$ cat src/rtl/irq_priority_controller.sv
// Interrupt priority controller: latches per-source requests (edge or level),
// masks them, and presents one winner at a time to a consumer that acks it.
module irq_priority_controller #(
    parameter int SRC_NUM     = 4,
    parameter int ID_WIDTH    = 2,
    parameter int ROUND_ROBIN = 0,
    parameter int EDGE_MODE   = 1
) (
    input  logic                clk,
    input  logic                reset,
    input  logic [SRC_NUM-1:0]  src_irq,
    input  logic                mask_we,
    input  logic [SRC_NUM-1:0]  mask_in,
    output logic [SRC_NUM-1:0]  mask_out,
    output logic [SRC_NUM-1:0]  pending,
    output logic                irq_out,
    output logic [ID_WIDTH-1:0] irq_id,
    input  logic                irq_ack,
    output logic [1:0]          fsm_state_o
);

    // Handshake: irq_out is the valid and irq_id its payload; irq_ack is a
    // one-cycle ready that only counts while irq_out is high, retiring the grant.

    localparam logic [1:0] ST_IDLE   = 2'd0;
    localparam logic [1:0] ST_ASSERT = 2'd1;
    localparam logic [1:0] ST_GAP    = 2'd2;

    logic [1:0]          state_q, state_d;
    logic [SRC_NUM-1:0]  prev_q;
    logic [SRC_NUM-1:0]  pending_q, pending_d;
    logic [SRC_NUM-1:0]  mask_q, mask_d;
    logic                irq_out_q, irq_out_d;
    logic [ID_WIDTH-1:0] irq_id_q, irq_id_d;
    logic [ID_WIDTH-1:0] rr_ptr_q, rr_ptr_d;

    logic [SRC_NUM-1:0]  eligible;
    logic [SRC_NUM-1:0]  rise;
    logic [SRC_NUM-1:0]  ack_clr;
    logic [ID_WIDTH-1:0] search_base;
    logic [ID_WIDTH-1:0] winner_lo;
    logic [ID_WIDTH-1:0] winner_hi;
    logic                found_hi;
    logic [ID_WIDTH-1:0] winner;
    logic [ID_WIDTH-1:0] ptr_next;
    logic                retire;

    assign eligible    = pending_q & mask_q;
    assign rise        = src_irq & ~prev_q;
    assign search_base = (ROUND_ROBIN != 0) ? rr_ptr_q : '0;

    // Two passes give a wrapping search without modulo arithmetic: prefer the
    // lowest eligible index at or above the base, else the lowest overall.
    always_comb begin : arbiter
        winner_lo = '0;
        winner_hi = '0;
        found_hi  = 1'b0;
        for (int i = SRC_NUM - 1; i >= 0; i--) begin
            if (eligible[i]) begin
                winner_lo = ID_WIDTH'(i);
            end
        end
        for (int i = SRC_NUM - 1; i >= 0; i--) begin
            if (eligible[i] && (ID_WIDTH'(i) >= search_base)) begin
                winner_hi = ID_WIDTH'(i);
                found_hi  = 1'b1;
            end
        end
        winner = found_hi ? winner_hi : winner_lo;
    end

    assign ptr_next = (winner == ID_WIDTH'(SRC_NUM - 1)) ? '0 : (winner + ID_WIDTH'(1));

    always_comb begin : ack_decode
        ack_clr = '0;
        for (int i = 0; i < SRC_NUM; i++) begin
            ack_clr[i] = (irq_id_q == ID_WIDTH'(i));
        end
    end

    always_comb begin : fsm
        state_d   = state_q;
        irq_out_d = irq_out_q;
        irq_id_d  = irq_id_q;
        rr_ptr_d  = rr_ptr_q;
        retire    = 1'b0;
        case (state_q)
            ST_IDLE: begin
                if (|eligible) begin
                    state_d   = ST_ASSERT;
                    irq_out_d = 1'b1;
                    irq_id_d  = winner;
                    if (ROUND_ROBIN != 0) begin
                        rr_ptr_d = ptr_next;
                    end
                end
            end
            ST_ASSERT: begin
                if (irq_ack) begin
                    state_d   = ST_GAP;
                    irq_out_d = 1'b0;
                    retire    = 1'b1;
                end
            end
            ST_GAP: begin
                state_d = ST_IDLE;
            end
            default: begin
                state_d   = ST_IDLE;
                irq_out_d = 1'b0;
            end
        endcase
    end

    // A fresh edge arriving on the retire edge wins over the clear.
    always_comb begin : pending_next
        if (EDGE_MODE != 0) begin
            pending_d = (pending_q & ~({SRC_NUM{retire}} & ack_clr)) | rise;
        end else begin
            pending_d = src_irq;
        end
        mask_d = mask_we ? mask_in : mask_q;
    end

    always_ff @(posedge clk) begin
        if (reset) begin
            state_q   <= ST_IDLE;
            prev_q    <= '0;
            pending_q <= '0;
            mask_q    <= '1;
            irq_out_q <= 1'b0;
            irq_id_q  <= '0;
            rr_ptr_q  <= '0;
        end else begin
            state_q   <= state_d;
            prev_q    <= src_irq;
            pending_q <= pending_d;
            mask_q    <= mask_d;
            irq_out_q <= irq_out_d;
            irq_id_q  <= irq_id_d;
            rr_ptr_q  <= rr_ptr_d;
        end
    end

    assign mask_out    = mask_q;
    assign pending     = pending_q;
    assign irq_out     = irq_out_q;
    assign irq_id      = irq_id_q;
    assign fsm_state_o = state_q;

endmodule

$ cat config.mk
export PLATFORM = ihp-sg13g2
export DESIGN_NAME = irq_priority_controller
export DESIGN_NICKNAME = d
export VERILOG_FILES = /design/src/rtl/irq_priority_controller.sv
export SDC_FILE = /design/constraint.sdc
export NUM_CORES = 1
export LEC_CHECK = 0
export BUFFER_PORTS_ARGS = -buffer_cell sg13g2_buf_2
export CAP_MARGIN = 10
export CORE_MARGIN = 24
export CORE_UTILIZATION = 30
export CTS_CLUSTER_SIZE = 7
export DETAILED_ROUTE_END_ITERATION = 10
export HOLD_SLACK_MARGIN = 0.12
export PLACE_DENSITY = 0.62
export SETUP_SLACK_MARGIN = 0.02
export SLEW_MARGIN = 15
export SYNTH_ARGS = -nofsm -noshare
export SYNTH_HDL_FRONTEND = slang
export SYNTH_SLANG_ARGS = --single-unit
$ cat constraint.sdc
create_clock -name clk -period 1.9 [get_ports clk]
set_input_delay 0.475 -clock clk [delete_from_list [all_inputs] [get_ports clk]]
set_output_delay 0.475 -clock clk [all_outputs]
set_load 0.005 [all_outputs]
==> impl_metrics.csv, run 1 <==
group,metric,value,unit
worst_setup_path,critical_path.top_delay_family,"flip-flops",
synth,yosysTopAreaCell,"dfrbpq_1",
worst_setup_path,r2r-start,"fsm_state_o[1]$_SDFFE_PP0P_",
timing,finClkSkew,6.28,ps
timing,fin_tns_setup,0,ps
timing,worstMarginPinSlew,204,ps
die,die_area,13400,um2
worst_setup_path,arrival,560,ps
worst_setup_path,critPathMaxStageDelay,250,ps
synth,netlist_top_cells_area,"dfrbpq_1, nor2b_1, o21ai_1",
hold_path,worstHoldStart,"irq_out$_SDFFE_PP0P_",
cts,clkLatencyLatePin,190,ps
synth,synth_top_area_share,60.5,%
die,die_x,116,um
worst_setup_path,crit_start,"irq_id[0]$_SDFFE_PP0P_",
synth,ys_ff_latch,17,
timing,maxSlewHeadroom,91.9,%
timing,rsz0062_at_grt,"no",
placement,place_congestion,0.506,
die,boundaryPins,25,
grt,antenna_found_initial,0,
cts,holdBufCountCts,0,
worst_setup_path,worstPathMaxFanout,6,
synth,yosys-top-cells-count,"dfrbpq_1, nor2b_1, nand2_1, o21ai_1",
run,cap_violations,0,
synth,synthFlopType,"dfrbpq_1",
synth,synth_cells,77,
timing,min_period,1040,ps
cells_and_area,design_area,1760,um2
outcome,status,"finished, final reports clean",
die,tap_cells,0,
placement,io_buffers,24,
grt,grt_pass1_vias,703,
cells_and_area,diodes,0,
drt,num_vias,638,
hold_path,hold_path.class,"reg2reg",
die,die_h,116,um
grt,track_usage,3.21,%
cts,h-tree-depth,2,
worst_setup_path,worstPathCellList,"buf_2",
synth,syn-cell-area,1380,um2
grt,grt-ovfl-total,0,
grt,grt_max_degree,9,
timing,fmax,962,MHz
worst_setup_path,path_class,"reg2out",
cts,cts_tree,"built",
synth,synth_warnings,1,
power,power_leakage,0.167,uW
cts,cts_buffer_depth,2,
timing,finalMaxSlewViolations,0,
cells_and_area,drive_gt1_share,23.2,%
synth,synth_cell_types,18,
drt,dr.pass1.iters,4,
synth,synth-xor-area-share,0,%
drt,drcViolationCount,0,
die,num_rows,17,
drt,wl_per_cell,23.4,um
cts,clockRootBuffer,"buf_2",
cells_and_area,fin_nets,136,
cts,cts_setup_buffers,0,
grt,grt_pass1_wl,4560,um
cells_and_area,area_growth,28.1,%
synth,synth_compound_area_share,12.0,%
timing,min_period_over_period,54.7,%
die,core_area,4350,um2
placement,hpwlAfterDp,2330,um
synth,synth_comb_area_leader,"simple AND/OR/NAND/NOR gates",
placement,pre_cts_ws,783,ps
die,start_util,31.7,%
cts,cts_resized,0,
timing,timing.final.ws_setup,861,ps
synth,yosysSeqAreaShare,60.5,%
cts,numCtsBuffers,5,
drt,ant_nets,0,
worst_setup_path,worstPathRequired,1420,ps
worst_setup_path,crit_path_start_kind,"flop",
cts,clock_sinks,17,
worst_setup_path,worst-path-buf-inv,1,
worst_setup_path,end_kind,"output pin",
timing,drv_fanout,0,
placement,placed_area,1700,um2
timing,hold_viol_final,0,
synth,syn_area_per_cell,17.9,um2
power,ir_worst_vdd,0.000883,V
worst_setup_path,cp_slowest_cell,"dfrbpq_1",
drt,wirelength,2920,um
drt,drt_iter0_drc,62,
synth,yosysMostFrequentCell,"dfrbpq_1",
drt,vias_per_cell,5.10,
timing,setup_viol,0,
power,power_density,424,nW/um2
cts,clk_pin_slew,60,ps
synth,synthMuxAreaShare,0,%
synth,synthSimpleGateAreaFrac,24.1,%
timing,holdWs,311,ps
==> stage by stage <==
step	util [%]	power [uW]	instances
3_3_place_gp	39.1	613	117
6_report	40.6	748	125
2_1_floorplan	-	576	93
4_1_cts	40.6	755	125
3_5_place_dp	39.1	615	117
5_1_grt	40.6	779	125
==> cell type report <==
| cell class | instances | area [um2] |
|---|---|---|
| repair buffers | 26 | 232 |
| clock inverters | 3 | 16.3 |
| clock buffers | 5 | 45.4 |
| inverters | 3 | 16.3 |
| fillers | 283 | 2590 |
| multi-input cells | 54 | 497 |
| flip-flops and latches | 17 | 833 |
| tie cells | 17 | 123 |
==> tightest hold or removal path, stage by stage, from the launching register on <==
cell	delay, ps
dfrbpq_1	190
nand2_1	30
a21oi_1	60
==> registers in the layout (all words and copies together) (netlist names) <==
| signal | count |
|---|---|
| fsm_state_o | 2 |
| mask_out | 4 |
| irq_out | 1 |
| prev_q | 4 |
| irq_id | 2 |
| pending | 4 |
==> report_power, final <==
part	total [uW]	internal, uW	switching (uW)
sequential	525	508	16.7
clock	141	57.0	84.3
combinational	82.1	41.5	40.5
==> layer usage <==
metal   up-vias  wire length (um)  GRT usage [%]
Metal1      354                 -              -
Metal2      270              1680           8.45
Metal3       14              1170           4.83
Metal4        0                65              0
Metal5        -                 0              0
==> cell families after synthesis <==
group	count (synthesis)
compound gates	16
buf+inv	5
flops	17
other cells	1
simple gates	38
==> path summary, 6_finish.rpt <==
check	slack, ps	depth (start not counted)	end
worst min-delay path	310	2	irq_out$_SDFFE_PP0P_
worst max-delay path	860	1	irq_id[0]
worst min register to register	310	2	irq_out$_SDFFE_PP0P_
worst max register to register	1060	3	pending[0]$_SDFF_PP0_
==> layout by cell type (no fill, tap or decap) <==
| cell type | n |
|---|---|
| buf_1 | 2 |
| a21oi_1 | 2 |
| a221oi_1 | 1 |
| nand3b_1 | 1 |
| o21ai_1 | 8 |
| inv_1 | 6 |
| a21o_1 | 3 |
| nor2b_1 | 10 |
| nor4_1 | 4 |
| nand2_1 | 8 |
| or2_1 | 1 |
| dfrbpq_1 | 17 |
| nand2b_1 | 5 |
| buf_2 | 29 |
| tiehi | 17 |
| a22oi_1 | 2 |
| nor2_1 | 5 |
| nand3_1 | 4 |
No activity file was read; power rests on OpenSTA's default activity.
==> run 2: changes to the inputs <==
- PLACE_DENSITY: 0.62 -> 0.64
- clock period: 1.9 -> 0.9 ns (I/O delays scaled with it)
==> run 2 against run 1 <==
Core utilization is 0.38 points higher. Non-clock buffer count is 1 higher. Largest power group unchanged. Highest routed layer unchanged. First-iteration DRC count is 29% lower. Critical path type unchanged. Design area is 0.93% higher. Register-to-register slack worse by 950 ps. Largest cell class unchanged. Clock skew is 4.0 ps higher.
==> impl_metrics.csv, run 2 (synthesis results as in run 1) <==
group,metric,value,unit
power,power_density,886,nW/um2
worst_setup_path,arrival,560,ps
cts,clockRootBuffer,"buf_2",
cells_and_area,drive_gt1_share,24.6,%
die,core_area,4350,um2
cts,h-tree-depth,2,
cts,holdBufCountCts,0,
worst_setup_path,end_kind,"output pin",
drt,wl_per_cell,22.3,um
worst_setup_path,worstPathRequired,670,ps
cts,cts_buffer_depth,2,
grt,antenna_found_initial,0,
placement,place_congestion,0.501,
worst_setup_path,worstPathCellList,"buf_2",
worst_setup_path,cp_slowest_cell,"dfrbpq_1",
drt,ant_nets,0,
placement,io_buffers,24,
die,die_x,116,um
cells_and_area,final_common_cell,"buf_2",
drt,num_vias,613,
timing,finClkSkew,10.3,ps
grt,grt-ovfl-total,0,
cells_and_area,diodes,0,
timing,min_period,786,ps
power,power_leakage,0.166,uW
cts,clkLatencyLatePin,190,ps
die,die_h,116,um
timing,setup_viol,0,
die,boundaryPins,25,
cells_and_area,fin_nets,137,
timing,worstMarginPinSlew,174,ps
timing,fmax,1270,MHz
grt,track_usage,3.05,%
cells_and_area,final_cell_mix,"buf_2, dfrbpq_1, tiehi",
run,cap_violations,0,
hold_path,hold_path.class,"in2reg",
cts,clk_pin_slew,60,ps
cts,numCtsBuffers,5,
grt,grt_pass1_vias,657,
timing,min_period_over_period,87.4,%
timing,maxSlewHeadroom,93.1,%
cts,cts_tree,"built",
outcome,status,"finished, final reports clean",
grt,grt_pass1_wl,4380,um
timing,drv_fanout,0,
die,num_rows,17,
cells_and_area,design_area,1780,um2
cells_and_area,area_growth,29.2,%
die,die_area,13400,um2
placement,hpwlAfterDp,2290,um
worst_setup_path,crit_path_start_kind,"flop",
worst_setup_path,critPathMaxStageDelay,260,ps
cts,clock_sinks,17,
cells_and_area,n_fill_cell,283,
cts,cts_resized,0,
die,start_util,31.7,%
worst_setup_path,worstPathMaxFanout,6,
power,ir_worst_vdd,0.0109,V
worst_setup_path,path_class,"reg2out",
timing,fin_tns_setup,0,ps
drt,vias_per_cell,4.87,
drt,drcViolationCount,0,
timing,hold_viol_final,0,
drt,dr.pass1.iters,3,
worst_setup_path,worst-path-buf-inv,1,
grt,grt_max_degree,9,
placement,placed_area,1700,um2
timing,rsz0062_at_grt,"no",
die,tap_cells,0,
drt,drt_iter0_drc,44,
worst_setup_path,critical_path.top_delay_family,"flip-flops",
drt,wirelength,2810,um
timing,finalMaxSlewViolations,0,
[run 2: changes by cell type in the layout (fill, tap and decap cells not counted), sizes merged]
cell	delta
buf	+1
[run 2: power breakdown]
part / switching, uW / total, uW / internal (uW)
Clock: 173 / 293 / 120
Sequential: 34.3 / 1110 / 1070
Combinational: 86.1 / 178 / 91.4
Total: 293 / 1580 / 1280
[run 2: routing by layer]
metal	global-route usage (%)	wire [um]	share of wire, %	up-vias
Metal1	-	-	-	354
Metal2	8.42	1670	59	257
Metal3	4.31	1140	40	2
Metal4	0	4	0.14	0
Metal5	0	0	0	-
[run 2: worst paths after layout]
kind	from	end	slack [ps]	cells after the start
worst max register to register	fsm_state_o[0]$_SDFFE_PP0P_	pending[1]$_SDFF_PP0_	110	4
worst min-delay path	src_irq[2]	prev_q[2]$_SDFF_PP0_	200	2
worst max-delay path	irq_id[0]$_SDFFE_PP0P_	irq_id[0]	110	1
worst min register to register	irq_out$_SDFFE_PP0P_	irq_out$_SDFFE_PP0P_	310	2
[run 2: stage by stage]
stage	power, uW	hold slack [ps]	std cells	utilization [%]	worst slack, ps
after floorplan	1220	283	93	-	184
after global placement	1290	291	117	39.2	67.0
after detailed placement	1300	297	117	39.2	31.3
after CTS	1590	185	125	40.6	72.4
after global routing	1640	172	126	40.9	31.6
final	1580	196	126	40.9	114
[run 2: what timing repair did]
action / 4_1_cts / 5_1_grt
hold endpoints to repair: 0 / 0
setup buffers: 0 / 1
setup endpoints to repair: 0 / 2
[run 2: final cells by class]
cell class | instances | area, um2 | share of cell area (%)
repair buffers | 27 | 249 | 14.0
tie cells | 17 | 123 | 6.93
inverters | 3 | 16.3 | 0.917
clock inverters | 3 | 16.3 | 0.917
multi-input cells | 54 | 497 | 27.9
clock buffers | 5 | 45.4 | 2.55
flip-flops and latches | 17 | 833 | 46.8
==> run 3: changes to the inputs <==
- CELL_PAD_IN_SITES_DETAIL_PLACEMENT: default -> 0
- CELL_PAD_IN_SITES_GLOBAL_PLACEMENT: default -> 2
- CORE_UTILIZATION: 30 -> 29
- PLACE_DENSITY: 0.64 -> 0.85
==> run 3 against run 2 <==
Global-route usage is 0.055 points higher. Via count is 0.49% higher. Design area stayed put. Sequential cell count stayed put. Clock power is 2% higher. Combinational power hardly changed. First-iteration DRC count is 59% lower. Non-clock buffer count stayed put. Register-to-register slack better by 30 ps. Critical path type unchanged. Largest cell class unchanged.
==> impl_metrics.csv, run 3 (synthesis results as in run 1) <==
group,metric,value,unit
run,cap_violations,0,
drt,dr.pass1.iters,4,
cells_and_area,final_cell_mix,"buf_2, dfrbpq_1, tiehi",
hold_path,hold_path.class,"in2reg",
timing,drv_fanout,0,
power,netSwitchingFraction,18.8,%
timing,finalMaxSlewViolations,0,
cts,cts_tree,"built",
timing,worstMarginPinSlew,168,ps
drt,ant_nets,0,
grt,grt-ovfl-total,0,
die,tap_cells,0,
grt,grt_pass1_vias,643,
worst_setup_path,worstPathRequired,670,ps
power,p_sw,297,uW
cts,holdBufCountCts,0,
power,power_leakage,0.169,uW
drt,drt_iter0_drc,18,
worst_setup_path,worstPathCellList,"buf_2",
cells_and_area,instances_no_fill,126,
cts,cts_resized,0,
die,die_x,117,um
cells_and_area,fin_nets,137,
die,start_util,31.2,%
timing,setup_viol,0,
power,ir_worst_vdd,0.00342,V
timing,rsz0062_at_grt,"no",
grt,track_usage,3.11,%
drt,drcViolationCount,0,
die,num_rows,17,
die,die_h,117,um
grt,antenna_found_initial,0,
worst_setup_path,end_kind,"output pin",
die,core_area,4410,um2
timing,maxSlewHeadroom,93.3,%
cells_and_area,fin_util,40.4,%
power,p_clk_share,18.8,%
cells_and_area,diodes,0,
grt,grt_max_degree,9,
die,boundaryPins,25,
outcome,status,"finished, final reports clean",
cts,clkLatencyLatePin,190,ps
worst_setup_path,worstPathMaxFanout,6,
cells_and_area,final_common_cell,"buf_2",
power,power_density,889,nW/um2
cts,numCtsBuffers,5,
worst_setup_path,worst-path-buf-inv,1,
placement,place_congestion,0.498,
timing,finClkSkew,6.70,ps
cells_and_area,area_growth,29.2,%
power,pwr-share-comb,11.2,%
cts,clk_pin_slew,60,ps
grt,grt_pass1_wl,4510,um
drt,vias_per_cell,4.89,
timing,fmax,1280,MHz
cts,clock_sinks,17,
power,p_int,1280,uW
cts,clockRootBuffer,"buf_2",
placement,io_buffers,24,
worst_setup_path,arrival,550,ps
timing,min_period,780,ps
cells_and_area,drive_gt1_share,24.6,%
worst_setup_path,path_class,"reg2out",
worst_setup_path,crit_path_start_kind,"flop",
timing,hold_viol_final,0,
drt,wl_per_cell,22.5,um
power,pwr-share-seq,70.0,%
timing,min_period_over_period,86.6,%
placement,dp.cells,117,
timing,fin_tns_setup,0,ps
worst_setup_path,critical_path.top_delay_family,"flip-flops",
worst_setup_path,cp_slowest_cell,"dfrbpq_1",
placement,hpwlAfterDp,2240,um
drt,wirelength,2830,um
worst_setup_path,critPathMaxStageDelay,250,ps
drt,num_vias,616,
die,die_area,13700,um2
cts,cts_buffer_depth,2,
cts,h-tree-depth,2,
-- run 3: cell type report --
| cell class | count | area (um2) |
|---|---|---|
| Timing Repair Buffer | 27 | 249 |
| Fill cell | 291 | 2630 |
| Sequential cell | 17 | 833 |
| Clock buffer | 5 | 45.4 |
| Multi-Input combinational cell | 54 | 497 |
| Clock inverter | 3 | 16.3 |
| Inverter | 3 | 16.3 |
| Tie cell | 17 | 123 |
-- run 3: what timing repair did --
item	CTS	global route
setup buffers	0	1
endpoints found under the setup margin	0	4
hold endpoints to repair	0	0
-- run 3: path summary, 6_finish.rpt --
kind | startpoint | end | slack, ps | depth (start not counted)
min reg2reg | irq_out$_SDFFE_PP0P_ | irq_out$_SDFFE_PP0P_ | 320 | 2
min | src_irq[3] | prev_q[3]$_SDFF_PP0_ | 190 | 2
max reg2reg | fsm_state_o[0]$_SDFFE_PP0P_ | irq_id[0]$_SDFFE_PP0P_ | 140 | 3
max | irq_id[0]$_SDFFE_PP0P_ | irq_id[0] | 120 | 1
-- run 3: power by group through the flow --
stage                     Sequential (uW)  Combinational (uW)  Clock (uW)
after CTS                            1110                 176         310
after global routing                 1110                 202         343
after floorplan                      1110                 102           0
after global placement               1120                 173           0
final                                1110                 177         298
after detailed placement             1120                 175           0
-- run 3: per-stage QoR --
stage,worst slack (ps),instance area [um2],hold WS (ps),total power (uW)
finish,120,1780,189,1580
global route,53.9,1780,165,1660
CTS,78.2,1770,177,1590
detailed placement,38.1,1700,297,1300
global placement,58.9,1700,290,1300
floorplan,184,1490,283,1220
-- run 3: metal layers --
layer | vias to the layer above | share of wire, % | global-route usage [%] | wire length [um]
Metal1 | 355 | - | - | -
Metal5 | - | 0 | 0 | 0
Metal2 | 259 | 58 | 8.16 | 1640
Metal3 | 2 | 42 | 4.69 | 1180
Metal4 | 0 | 0.18 | 0 | 5
